<file path="src/rtl/i2s_tx.sv">
// I2S master transmitter: derives scki/bck/lrck from clk and serializes one 24-bit stereo frame per lrck period.
// Define I2S_TX_LJ_EN for left-justified output (no delay slot, lrck high on the left half).
module i2s_tx #(
  parameter int WIDTH = 24
) (
  input  logic             clk,
  input  logic             reset,
  input  logic [WIDTH-1:0] left,
  input  logic [WIDTH-1:0] right,
  input  logic             sample_valid,
  output logic             sample_ready,
  input  logic             clear_underrun,
  output logic             scki,
  output logic             bck,
  output logic             lrck,
  output logic             sdout,
  output logic             frame_start,
  output logic             underrun
);

  logic [7:0]       r_p;
  logic [WIDTH-1:0] r_bufL;
  logic [WIDTH-1:0] r_bufR;
  logic             r_bufFull;
  logic [WIDTH-1:0] r_actL;
  logic [WIDTH-1:0] r_actR;
  logic             r_sdout;
  logic             r_frameStart;
  logic             r_underrun;

  logic             w_boundary;
  logic             w_accept;
  logic             w_load;
  logic [5:0]       w_nextUpper;
  logic [4:0]       w_nextSlot;
  logic             w_nextHalf;
  logic [WIDTH-1:0] w_srcL;
  logic [WIDTH-1:0] w_srcR;
  logic [WIDTH-1:0] w_word;
  logic             w_bit;

  assign w_boundary   = (r_p == 8'd255);
  assign sample_ready = ~r_bufFull & ~reset;
  assign w_accept     = sample_valid & sample_ready;
  assign w_load       = w_boundary & r_bufFull;

  // sdout is only updated when p[1:0] == 3, so the slot it will carry is that of p+1.
  assign w_nextUpper = r_p[7:2] + 6'd1;
  assign w_nextSlot  = w_nextUpper[4:0];
  assign w_nextHalf  = w_nextUpper[5];
  assign w_srcL      = w_load ? r_bufL : r_actL;
  assign w_srcR      = w_load ? r_bufR : r_actR;
  assign w_word      = w_nextHalf ? w_srcR : w_srcL;

  always_comb begin
    w_bit = 1'b0;
    for (int i = 0; i < WIDTH; i++) begin
`ifdef I2S_TX_LJ_EN
      if (w_nextSlot == 5'(WIDTH - 1 - i)) w_bit = w_word[i];
`else
      if (w_nextSlot == 5'(WIDTH - i)) w_bit = w_word[i];
`endif
    end
  end

  always_ff @(posedge clk or posedge reset) begin
    if (reset) begin
      r_p          <= 8'd0;
      r_frameStart <= 1'b0;
      r_sdout      <= 1'b0;
    end else begin
      r_p          <= r_p + 8'd1;
      r_frameStart <= w_boundary;
      if (r_p[1:0] == 2'b11) r_sdout <= w_bit;
    end
  end

  // A frame accepted on the boundary edge lands in the buffer, so that boundary still counts as empty.
  always_ff @(posedge clk or posedge reset) begin
    if (reset) begin
      r_bufL    <= '0;
      r_bufR    <= '0;
      r_bufFull <= 1'b0;
      r_actL    <= '0;
      r_actR    <= '0;
    end else begin
      if (w_load) begin
        r_actL <= r_bufL;
        r_actR <= r_bufR;
      end
      if (w_accept) begin
        r_bufL <= left;
        r_bufR <= right;
      end
      r_bufFull <= w_accept | (r_bufFull & ~w_boundary);
    end
  end

  always_ff @(posedge clk or posedge reset) begin
    if (reset) begin
      r_underrun <= 1'b0;
    end else if (w_boundary && !r_bufFull) begin
      r_underrun <= 1'b1;
    end else if (clear_underrun) begin
      r_underrun <= 1'b0;
    end
  end

  assign scki        = clk;
  assign bck         = r_p[1];
`ifdef I2S_TX_LJ_EN
  assign lrck        = ~r_p[7];
`else
  assign lrck        = r_p[7];
`endif
  assign sdout       = r_sdout;
  assign frame_start = r_frameStart;
  assign underrun    = r_underrun;

endmodule
</file>
<file path="config.mk">
export PLATFORM = ihp-sg13g2
export DESIGN_NAME = i2s_tx
export DESIGN_NICKNAME = d
export VERILOG_FILES = /design/src/rtl/i2s_tx.sv
export SDC_FILE = /design/constraint.sdc
export NUM_CORES = 1
export LEC_CHECK = 0
export BUFFER_PORTS_ARGS = -buffer_cell sg13g2_buf_1
export CAP_MARGIN = 5
export CORE_MARGIN = 30
export CORE_UTILIZATION = 58
export CTS_CLUSTER_SIZE = 4
export DETAILED_ROUTE_END_ITERATION = 12
export PLACE_DENSITY = 0.82
export SYNTH_ARGS = -nofsm -noshare
export SYNTH_HDL_FRONTEND = slang
export SYNTH_SLANG_ARGS = --single-unit
</file>
<file path="constraint.sdc">
create_clock -name clk -period 3.4 [get_ports clk]
set_input_delay 0.51 -clock clk [delete_from_list [all_inputs] [get_ports clk]]
set_output_delay 0.51 -clock clk [all_outputs]
set_load 0.1 [all_outputs]
</file>
<file path="ihp-sg13g2_excerpts/config.mk">
# Some lines of ihp-sg13g2/config.mk
# The design's config.mk overrides what is set with ?=.
export DONT_USE_CELLS += \
sg13g2_lgcp_1 \
sg13g2_sighold \
sg13g2_slgcp_1 \
sg13g2_dfrbp_2
export IO_PLACER_V ?= Metal2
export IO_PLACER_H ?= Metal3
export MIN_ROUTING_LAYER    ?= Metal2
export MAX_ROUTING_LAYER    ?= Metal5
</file>
<file path="ihp-sg13g2_excerpts/tech.lef">
# Some lines of ihp-sg13g2/lef/sg13g2_tech.lef
LAYER Metal1
  TYPE ROUTING ;
  DIRECTION HORIZONTAL ;
  PITCH 0.42 ;
  WIDTH 0.16 ;
END Metal1
LAYER Metal2
  TYPE ROUTING ;
  DIRECTION VERTICAL ;
  PITCH 0.48 ;
  WIDTH 0.20 ;
END Metal2
LAYER Metal3
  TYPE ROUTING ;
  DIRECTION HORIZONTAL ;
  PITCH 0.42 ;
  WIDTH 0.20 ;
END Metal3
LAYER Metal4
  TYPE ROUTING ;
  DIRECTION VERTICAL ;
  PITCH 0.48 ;
  WIDTH 0.20 ;
END Metal4
LAYER Metal5
  TYPE ROUTING ;
  DIRECTION HORIZONTAL ;
  PITCH 0.42 ;
  WIDTH 0.20 ;
END Metal5
# Some lines of ihp-sg13g2/lef/sg13g2_stdcell.lef
SITE CoreSite
  CLASS CORE ;
  SIZE 0.48 BY 3.78 ;
END CoreSite
</file>
<file path="ihp-sg13g2_excerpts/setRC.tcl">
# Some lines of ihp-sg13g2/setRC.tcl
# kohm/um and pF/um, for estimates until the routed wires are extracted.
set_layer_rc -layer Metal2 -resistance 2.53519E-03 -capacitance 1.69121E-04
set_layer_rc -layer Metal3 -resistance 1.54329E-03 -capacitance 1.82832E-04
set_layer_rc -layer Metal4 -resistance 6.31424E-04 -capacitance 1.66454E-04
set_layer_rc -layer Metal5 -resistance 6.84051E-04 -capacitance 8.57431E-05
set_wire_rc -signal -resistance 2.07259E-03 -capacitance 1.73072E-04
set_wire_rc -clock -resistance 2.48603E-03 -capacitance 1.44812E-04
</file>
<file path="ihp-sg13g2_excerpts/cells.lib">
/* Parts of the Liberty data used for synthesis and timing (excerpt, values as in the source).
   Cells: for some kinds of gate, the type with the most total area after synthesis of the first
   run. The tables are samples, cut to their first index points. Everything else is left out. */
/* ihp-sg13g2/lib/sg13g2_stdcell_typ_1p20V_25C.lib */
library (sg13g2_stdcell_typ_1p20V_25C) {
  delay_model : table_lookup;
  capacitive_load_unit (1,pf);
  leakage_power_unit : "1pW";
  time_unit : "1ns";
  voltage_unit : "1V";
  input_threshold_pct_fall : 50;
  input_threshold_pct_rise : 50;
  nom_temperature : 25;
  nom_voltage : 1.2;
  output_threshold_pct_fall : 50;
  output_threshold_pct_rise : 50;
  slew_lower_threshold_pct_fall : 20;
  slew_lower_threshold_pct_rise : 20;
  slew_upper_threshold_pct_fall : 80;
  slew_upper_threshold_pct_rise : 80;
  operating_conditions (sg13g2_stdcell_typ_1p20V_25C) {
    process : 1;
    temperature : 25;
    voltage : 1.2;
  }
  power_lut_template (POWER_7x7ds1) {
    variable_1 : input_transition_time;
    variable_2 : total_output_net_capacitance;
  }
  power_lut_template (passive_POWER_7x1ds1) {
    variable_1 : input_transition_time;
  }
  cell (sg13g2_dfrbpq_1) {
    area : 48.9888;
    cell_leakage_power : 510.516;
    pin (Q) {
      direction : "output";
      function : "IQ";
      max_capacitance : 0.3;
    }
    pin (CLK) {
      direction : "input";
      capacitance : 0.00276968;
      internal_power () {
        rise_power (passive_POWER_7x1ds1) {
          index_1 ("0.0186, 0.0966, 0.174");
          values ( \
            "0.0110468, 0.0106605, 0.0106869" \
          );
        }
      }
    }
    pin (D) {
      direction : "input";
      capacitance : 0.00141962;
    }
    pin (RESET_B) {
      direction : "input";
      capacitance : 0.00508666;
    }
    ff (IQ,IQN) {
      clear : "RESET_B'";
      clocked_on : "CLK";
      next_state : "D";
    }
  }
  cell (sg13g2_mux2_1) {
    area : 18.144;
    cell_leakage_power : 246.339;
    pin (X) {
      direction : "output";
      function : "(!S*A0)+(S*A1)";
      max_capacitance : 0.3;
      internal_power () {
        related_pin : "S";
        rise_power (POWER_7x7ds1) {
          index_1 ("0.0186, 0.0966, 0.174");
          index_2 ("0.001, 0.0234");
          values ( \
            "0.00907677, 0.00945737", \
            "0.00898543, 0.00934673", \
            "0.00895423, 0.00924473" \
          );
        }
      }
    }
    pin (A0) {
      direction : "input";
      capacitance : 0.00278055;
    }
    pin (A1) {
      direction : "input";
      capacitance : 0.00288461;
    }
    pin (S) {
      direction : "input";
      capacitance : 0.00505031;
    }
  }
  cell (sg13g2_nor2_1) {
    area : 7.2576;
    cell_leakage_power : 82.9235;
    pin (Y) {
      direction : "output";
      function : "!(A+B)";
      max_capacitance : 0.3;
    }
    pin (A) {
      direction : "input";
      capacitance : 0.00304068;
    }
    pin (B) {
      direction : "input";
      capacitance : 0.00291906;
    }
  }
  cell (sg13g2_o21ai_1) {
    area : 9.072;
    cell_leakage_power : 126.64;
    pin (Y) {
      direction : "output";
      function : "!((A1+A2)*B1)";
      max_capacitance : 0.3;
    }
    pin (A1) {
      direction : "input";
      capacitance : 0.00337155;
    }
    pin (A2) {
      direction : "input";
      capacitance : 0.0033406;
    }
    pin (B1) {
      direction : "input";
      capacitance : 0.00320963;
    }
  }
}
</file>
* Use of the excerpt's cells after synthesis of the first run
** Instances and area
- dfrbpq_1 :: number 108, area of all instances 5290.8 µm²
- mux2_1 :: number 91, area of all instances 1651.1 µm²
- o21ai_1 :: number 18, area of all instances 163.3 µm²
- nor2_1 :: number 20, area of all instances 145.2 µm²
- types not in the excerpt (31) :: number 148, area of all instances 1616.2 µm²
- all cells :: number 385, area of all instances 8866.6 µm²

==> out/results.ini, run 1 <==
[outcome]
status = complete, but fails checks
violations = max-fanout violations

[detailed_routing]
ant_nets = 0
wl_metal2_um = 7640
drc = 0
wl_metal4_um = 611
drt-initial-drc-count = 216
num_vias = 3273
dr.pass1.iters = 4
wl_metal3_um = 6580
dr.max_layer_used = Metal5
viasPerCell = 6.78
drt_wl_total_um = 14800
avgRoutedWirePerCell_um = 30.7

[die]
dieArea_mm2 = 0.0337
die_h_um = 184
fp-row-count = 32
initial_core_util_pct = 59.4
taps = 0
fp.dieW_um = 184
core_mm2 = 0.0149
ioPinCount = 59

[finish]
final_cell_mix = 108 x dfrbpq_1, 104 x buf_1, 91 x mux2_1, 20 x nor2_1, 18 x o21ai_1
n_fill_cell = 675
final_nets = 533
final_util_pct = 65.2
seq_area_mm2 = 0.00529
antenna_cells = 0
area_delta_synth_final_pct = 9.66
multi_input_area_mm2 = 0.00320
drive_gt1_share_pct = 5.18
final_area_mm2 = 0.00972
stdcell_count = 483
mostFrequentLayoutCell = dfrbpq_1

[synthesis]
netlist_instances = 385
ys_warn_count = 1
syn_area_mm2 = 0.00887
syn-num-nets = 437
ys_seq_elements = 108
ys_seq_area_share_pct = 59.7
synth_cell_types = 35
avgSynthCellArea_um2 = 23.0

[sta]
worst_pin_slew_ns = 0.451
hold_viol = 0
slew_headroom_pct = 82.0
setup_tns_ns = 0
fin_worst_skew_ns = 0.00688
rsz0062_at_grt = false
fanout_violations = 1
whs_ns = 0.294
drv_slew = 0
setup_viol = 0

[grt]
grt_usage_pct = 6.06
grt_first_pass_wirelength_um = 23100
grt_max_degree = 17
antenna_found_initial = 0
first_global_vias = 3433
overflow = 0

[setup_path]
worstPathArrival_ns = 2.29
crit_fanout = 16
cp-end-kind = primary output
slowest_stage = buf_1
cp_num_buf_inv = 3
critical_path.max_stage_delay_ns = 0.29
critPathKind = clk -> out
crit_chain = buf_4 -> buf_8 -> buf_1
cp-start-kind = clock port
critPathTopFamily = buffers and inverters
critPathRequiredTime_ns = 2.89

[hold_path]
hold_path.class = reg -> reg

[power_and_ir_drop]
p_per_area_mw_per_mm2 = 255
peakVddDrop_mv = 2.98
clkPwrFrac_pct = 27.9
sw_frac_of_total_pct = 14.5
power.internal_mw = 2.12
share_seq_of_total_power_pct = 70.3
power.switching_mw = 0.358
power.leakage_nw = 386
pwr-share-comb_pct = 1.8

[cts]
clkLatencyLatePin_ns = 0.34
path_clk_slew_ns = 0.04
cts_repair_resize_count = 0
cts_buffers = 17
cts_hold_buffers = 0
cts_max_level = 4
post-cts-setup-buffers = 0
tritoncts = built
ctsLongestPathBuffers = 2
clock-root-buffer = buf_4

[run]
drv_cap = 0

[placed_design]
dp.cells = 462
postPlaceCellArea_mm2 = 0.00931
gp_congestion = 0.511
dpl.hpwl_um = 11800
portBuffers = 58

## kinds of logic (layout without fill, tap and decap cells)
family | Yosys count | count (layout) | share of synthesized area, %
buf+inv | 39 | 137 | 4.28
mux | 96 | 96 | 20.0
xor+xnor | 8 | 8 | 1.31
compound gates | 40 | 40 | 4.54
simple gates | 94 | 94 | 10.3
flops | 108 | 108 | 59.7
## power groups by stage
stage | logic (mW) | registers (mW) | clock network (mW)
after global placement | 0.0427 | 1.76 | 0.0459
after detailed placement | 0.0450 | 1.76 | 0.0459
after CTS | 0.0450 | 1.74 | 0.708
after floorplan | 0.0225 | 1.76 | 0.0459
after global routing | 0.0499 | 1.74 | 0.746
final | 0.0443 | 1.74 | 0.692
## flip-flops by register name, indices dropped and copies added (netlist names)
signal	count
frame_start	1
sdout	1
r_bufL	24
r_actR	24
r_bufFull	1
underrun	1
r_actL	24
r_p	8
r_bufR	24
## Yosys cell counts, drive strengths merged
cell type	number	area, µm²
a21o	1	12.7
a21oi	7	63.5
a221oi	3	43.5
a22oi	11	119
and2	2	18.1
and3	2	25.4
and4	6	87.1
buf	26	307
dfrbpq	108	5290
inv	13	72.6
mux2	95	1730
mux4	1	38.1
nand2	10	72.6
nand2b	7	63.5
nand3	11	99.8
nand3b	1	12.7
nand4	10	109
nor2	20	145
nor2b	9	85.3
nor3	6	54.4
nor4	6	87.1
o21ai	18	163
or2	1	9.07
or3	2	25.4
or4	1	14.5
xnor2	7	102
xor2	1	14.5
## metrics by stage
stage          power [mW]  setup slack (ns)
4_1_cts              2.49             0.581
6_report             2.48             0.602
5_1_grt              2.54             0.546
3_5_place_dp         1.85             0.920
3_3_place_gp         1.85             0.920
2_1_floorplan        1.83             0.827
## tightest hold or removal path: stages, from the launching register on
cell	delay [ns]
dfrbpq_1	0.18
nand2b_1	0.04
o21ai_1	0.04
## final timing paths
path / startpoint / endpoint / slack, ns / cells after the start
max: clk / scki / 0.60 / 3
min: underrun / underrun / 0.29 / 2
max reg2reg: r_p[3] / sdout / 1.20 / 9
min reg2reg: underrun / underrun / 0.29 / 2
max in group asynchronous: reset / r_bufR[15] / 1.99 / 6
min in group asynchronous: reset / r_actL[14] / 0.47 / 2
## layer usage
layer	vias to the layer above	GRT usage [%]
Metal1	1663	-
Metal2	1479	15.1
Metal3	129	9.67
Metal4	2	0.0658
Metal5	-	0
## area by class of cell
class	count	share of cell area, %
Timing Repair Buffer	102	7.61
Inverter	13	0.746
Multi-Input combinational cell	238	32.9
Clock buffer	19	4.18
Clock inverter	3	0.168
Sequential cell	108	54.4
(Power assumes the default switching activity.)
==> inputs of run 2 (changes only) <==
Settings changed: ABC_AREA set to 1.
Clock period 3.4 ns to 2.75 ns, I/O delays scaled along.
==> out/results.ini, run 2 <==
[outcome]
status = complete, but fails checks
violations = max-fanout violations

[cts]
cts_buffers = 17  ; unchanged
cts_repair_resize_count = 0  ; unchanged
post-cts-setup-buffers = 0  ; unchanged
ctsLongestPathBuffers = 2  ; unchanged
cts_max_level = 4  ; unchanged
tritoncts = built
clock-root-buffer = buf_4
path_clk_slew_ns = 0.04  ; about the same
cts_hold_buffers = 0  ; unchanged
clkLatencyLatePin_ns = 0.35  ; about the same

[power_and_ir_drop]
sw_frac_of_total_pct = 14.8  ; +0.38 points
power.internal_mw = 2.60  ; +23%
clkPwrFrac_pct = 28.5  ; +0.6 points
share_seq_of_total_power_pct = 69.6  ; -0.7 points
peakVddDrop_mv = 8.17  ; +170%
p_per_area_mw_per_mm2 = 305  ; +20%
power.leakage_nw = 411  ; +6.5%
power.switching_mw = 0.453  ; +27%
pwr-share-comb_pct = 1.9  ; about the same

[die]
taps = 0  ; unchanged
dieArea_mm2 = 0.0348  ; +3.2%
initial_core_util_pct = 59.0  ; -0.45 points
fp-row-count = 33  ; +3.1%
ioPinCount = 59  ; unchanged
fp.dieW_um = 187  ; +1.6%
core_mm2 = 0.0157  ; +5.5%
die_h_um = 187  ; +1.6%

[synthesis]
yosysMostFrequentCell = nand2_1
synth_area_leaders = dfrbpq_1 57%, nand2_1 10%, mux2_1 6.4%
synthFlopType = dfrbpq_1
syn_area_mm2 = 0.00929  ; +4.7%
avgSynthCellArea_um2 = 17.5  ; -24%
yosys.area.top_type = dfrbpq_1
yosys-top-cells-count = 129 x nand2_1, 108 x dfrbpq_1, 55 x nand3_1, 41 x inv_1, 41 x nor2_1
synth_cell_types = 24  ; -31%
syn-num-nets = 582  ; +33%
ys_seq_elements = 108  ; unchanged
ys_seq_area_share_pct = 57.0  ; -2.7 points
netlist.area_leader.share_pct = 57.0  ; -2.7 points
ys_warn_count = 1  ; unchanged
netlist_instances = 530  ; +38%

[detailed_routing]
drt-initial-drc-count = 137  ; -37%
num_vias = 3741  ; +14%
drt_wl_total_um = 15500  ; +4.5%
ant_nets = 0  ; unchanged
drc = 0  ; unchanged
avgRoutedWirePerCell_um = 24.6  ; -20%
viasPerCell = 5.94  ; -12%
dr.pass1.iters = 4  ; unchanged

[finish]
final_cell_mix = 129 x nand2_1, 108 x dfrbpq_1, 106 x buf_1, 55 x nand3_1, 43 x inv_1
final_area_mm2 = 0.0100  ; +2.8%
final_nets = 681  ; +28%
mostFrequentLayoutCell = nand2_1
drive_gt1_share_pct = 6.03  ; +0.86 points
antenna_cells = 0  ; unchanged
area_delta_synth_final_pct = 7.68
n_fill_cell = 794  ; +18%

[grt]
grt_max_degree = 17  ; unchanged
antenna_found_initial = 0  ; unchanged
overflow = 0  ; unchanged
grt_first_pass_wirelength_um = 24500  ; +6.0%
first_global_vias = 3916  ; +14%
grt_usage_pct = 6.20  ; +0.14 points

[setup_path]
cp-start-kind = clock port
cp-end-kind = primary output
critical_path.max_stage_delay_ns = 0.29  ; about the same
critPathRequiredTime_ns = 2.34  ; -0.55 ns
worstPathArrival_ns = 1.96  ; -0.33 ns
critPathKind = clk -> out
crit_chain = buf_4 -> buf_8 -> buf_1
crit_fanout = 16  ; unchanged
critPathTopFamily = buffers and inverters
slowest_stage = buf_1
cp_num_buf_inv = 3  ; unchanged

[sta]
fanout_violations = 1  ; unchanged
fin_worst_skew_ns = 0.00981  ; +0.00293 ns
rsz0062_at_grt = false
drv_slew = 0  ; unchanged
setup_viol = 0  ; unchanged
hold_viol = 0  ; unchanged
setup_tns_ns = 0  ; unchanged
slew_headroom_pct = 81.2  ; -0.83 points
worst_pin_slew_ns = 0.472  ; +0.0208 ns

[placed_design]
dpl.hpwl_um = 12400  ; +5.0%
gp_congestion = 0.502  ; -1.9%
portBuffers = 58  ; unchanged
postPlaceCellArea_mm2 = 0.00958  ; +2.9%

[run]
drv_cap = 0  ; unchanged

[hold_path]
hold_path.class = in -> reg

run 2: cells by family (layout without fill, tap and decap cells):
family / count (synthesis) / count (layout) / synth area share, %
buffers and inverters: 68 / 168 / 7.58
multiplexers: 33 / 33 / 6.45
flip-flops: 108 / 108 / 57.0
XOR/XNOR: 8 / 8 / 1.25
AND/OR/NAND/NOR: 276 / 276 / 24.1
AO/OA/AOI/OAI: 37 / 37 / 3.67
run 2: power by group through the flow:
stage          sequential (mW)  combinational, mW  clock, mW
5_1_grt                   2.12             0.0640      0.942
3_5_place_dp              2.15             0.0576     0.0567
4_1_cts                   2.13             0.0579      0.890
6_report                  2.13             0.0571      0.872
2_1_floorplan             2.15             0.0278     0.0567
3_3_place_gp              2.15             0.0550     0.0567
run 2: worst paths after layout:
| check | startpoint | end | slack (ns) | cells past startpoint |
|---|---|---|---|---|
| setup / recovery | clk | scki | 0.38 | 3 |
| hold / removal | clear_underrun | underrun | 0.21 | 2 |
| setup reg to reg | r_p[2] | sdout | 0.69 | 17 |
| hold reg to reg | r_actL[23] | r_actL[23] | 0.29 | 2 |
| max in group asynchronous | reset | r_actL[9] | 1.56 | 5 |
| min in group asynchronous | reset | underrun | 0.38 | 2 |
run 2: layout make-up:
class / count / area [µm²] / area share, %
clock buffer: 19 / 414 / 4.14
inverter: 42 / 230 / 2.30
multi-input combinational: 354 / 3290 / 32.9
timing repair buffer: 105 / 762 / 7.62
sequential: 108 / 5290 / 52.9
clock inverter: 2 / 10.9 / 0.109
run 2: metal layers:
layer	wire, µm	track usage [%]
Metal2	8550	15.9
Metal3	6620	9.58
Metal4	322	0
Metal5	16	0
run 2: per-stage QoR:
step / hold slack (ns) / worst slack, ns / power [mW] / instances / util (%)
finish: 0.213 / 0.375 / 3.05 / 630 / 63.5
global route: 0.188 / 0.330 / 3.13 / 630 / 63.5
CTS: 0.198 / 0.347 / 3.07 / 630 / 63.5
detailed placement: 0.277 / 0.692 / 2.26 / 610 / 60.8
global placement: 0.271 / 0.692 / 2.26 / 610 / 60.8
floorplan: 0.259 / 0.274 / 2.24 / 530 / -
==> inputs of run 3 (changes only) <==
Settings changed: CORE_UTILIZATION 58 to 52, PLACE_DENSITY 0.82 to 0.77.
Clock period 2.75 ns to 1.95 ns, I/O delays scaled along.
==> out/results.ini, run 3 (synthesis results as in run 2) <==
[die]
fp-row-count = 35  ; +6.1%
dieArea_mm2 = 0.0375  ; +7.8%
initial_core_util_pct = 52.8  ; -6.2 points
ioPinCount = 59  ; unchanged
die_h_um = 194  ; +3.8%
core_mm2 = 0.0176  ; +12%
fp.dieW_um = 194  ; +3.8%
taps = 0  ; unchanged

[run]
drv_cap = 0  ; unchanged

[grt]
antenna_found_initial = 0  ; unchanged
first_global_vias = 3979  ; +1.6%
grt_max_degree = 17  ; unchanged
overflow = 0  ; unchanged
grt_usage_pct = 5.93  ; -0.27 points
grt_first_pass_wirelength_um = 25000  ; +2.3%

[detailed_routing]
drt-initial-drc-count = 158  ; +15%
ant_nets = 0  ; unchanged
drt_wl_total_um = 15600  ; +0.54%
num_vias = 3698  ; -1.1%
avgRoutedWirePerCell_um = 24.5  ; -0.56%
viasPerCell = 5.81  ; -2.2%
drc = 0  ; unchanged
dr.pass1.iters = 4  ; unchanged

[power_and_ir_drop]
peakVddDrop_mv = 4.12  ; -50%
power_mw = 4.30  ; +41%
power.leakage_nw = 520  ; +26%
p_per_area_mw_per_mm2 = 427  ; +40%

[setup_path]
critPathKind = clk -> out
crit_cells = 3  ; unchanged
crit_fanout = 16  ; unchanged
cp-end-kind = primary output
cp_num_buf_inv = 3  ; unchanged
critPathRequiredTime_ns = 1.66  ; -0.68 ns
reg2reg_depth = 15  ; -2
slowest_stage = buf_1
critical_path.max_stage_delay_ns = 0.29  ; about the same
worstPathArrival_ns = 1.57  ; -0.39 ns
crit_chain = buf_4 -> buf_8 -> buf_1
cp-start-kind = clock port
critPathTopFamily = buffers and inverters

[cts]
cts_max_level = 4  ; unchanged
ctsLongestPathBuffers = 2  ; unchanged
clkLatencyLatePin_ns = 0.35  ; about the same
cts_hold_buffers = 0  ; unchanged
path_clk_slew_ns = 0.04  ; about the same
cts_buffers = 17  ; unchanged
tritoncts = built
clock-root-buffer = buf_4

[placed_design]
portBuffers = 58  ; unchanged
dpl.hpwl_um = 12500  ; about the same
place_ws_ns = 0.147  ; -0.545 ns
dp.cells = 614  ; +0.66%
gp_congestion = 0.506  ; +0.74%

[sta]
fin_worst_skew_ns = 0.00815  ; -0.00166 ns
setup_slack_ns = 0.0891  ; -0.286 ns
hold_viol = 0  ; unchanged
worst_pin_slew_ns = 0.472  ; -0.000128 ns
drv_slew = 0  ; unchanged
fanout_violations = 1  ; unchanged
slew_headroom_pct = 81.2  ; about the same
setup_tns_ns = 0  ; unchanged
rsz0062_at_grt = false
setup_viol = 0  ; unchanged

[finish]
area_delta_synth_final_pct = 8.52
final_nets = 687  ; +0.88%
final_cell_mix = 129 x nand2_1, 108 x dfrbpq_1, 100 x buf_1, 55 x nand3_1, 43 x inv_1
stdcell_count = 637  ; +1.1%
antenna_cells = 0  ; unchanged
drive_gt1_share_pct = 8.01  ; +2.0 points
mostFrequentLayoutCell = nand2_1

[hold_path]
min_path_cells = 2  ; unchanged
hold_path.class = in -> reg

[outcome]
violations = max-fanout violations
status = complete, but fails checks

==> run 3: cell type report <==
class	instances	area [µm²]
Fill cell	941	7510
Sequential cell	108	5290
Multi-Input combinational cell	354	3290
Timing Repair Buffer	111	840
Clock buffer	19	406
Inverter	42	232
Clock inverter	3	16.3
==> run 3: metal layers <==
layer,global-route usage [%],vias to the layer above,wire (µm)
Metal1,-,1988,-
Metal4,0.0480,0,207
Metal5,0,-,0
Metal2,14.7,1664,8530
Metal3,9.51,46,6860
==> run 3: what timing repair did <==
item                                    4_1_cts  5_1_grt
endpoints found under the setup margin        0        1
resized for setup                             0        4
setup buffers                                 0        2
==> run 3: final timing paths <==
check                          startpoint         end  slack [ns]
hold / removal             clear_underrun    underrun        0.08
min in group asynchronous           reset  r_actR[20]        0.36
max in group asynchronous           reset  r_bufL[10]        1.16
setup / recovery                      clk        scki        0.09
setup reg to reg                   r_p[2]       sdout        0.18
hold reg to reg                r_actR[16]  r_actR[16]        0.29
==> run 3: worst register-to-register path, stage by stage, from the launching register on <==
cell      delay (ns)
dfrbpq_1        0.26
nand2_2         0.12
nor2_2          0.12
nand2_2         0.10
nor2b_2         0.08
nand2_2         0.10
buf_2           0.15
buf_1           0.14
nand2_1         0.08
nand3_1         0.08
nand3_1         0.07
nand3_1         0.11
nand2_1         0.05
nand2_1         0.07
nor2_2          0.07
a21oi_2         0.05
==> run 3: per-stage QoR <==
stage / hold WS, ns / util [%] / instance area [µm²]
5_1_grt: 0.0402 / 57.3 / 10100
2_1_floorplan: 0.259 / - / 9290
4_1_cts: 0.0662 / 57.2 / 10100
3_5_place_dp: 0.279 / 54.8 / 9640
6_report: 0.0796 / 57.3 / 10100
3_3_place_gp: 0.270 / 54.8 / 9640
==> run 3: report_power, final <==
group	total, mW	switching (mW)	internal [mW]
logic	0.0817	0.0464	0.0352
clock network	1.22	0.586	0.637
registers	3.00	0.0108	2.99
total	4.30	0.643	3.66
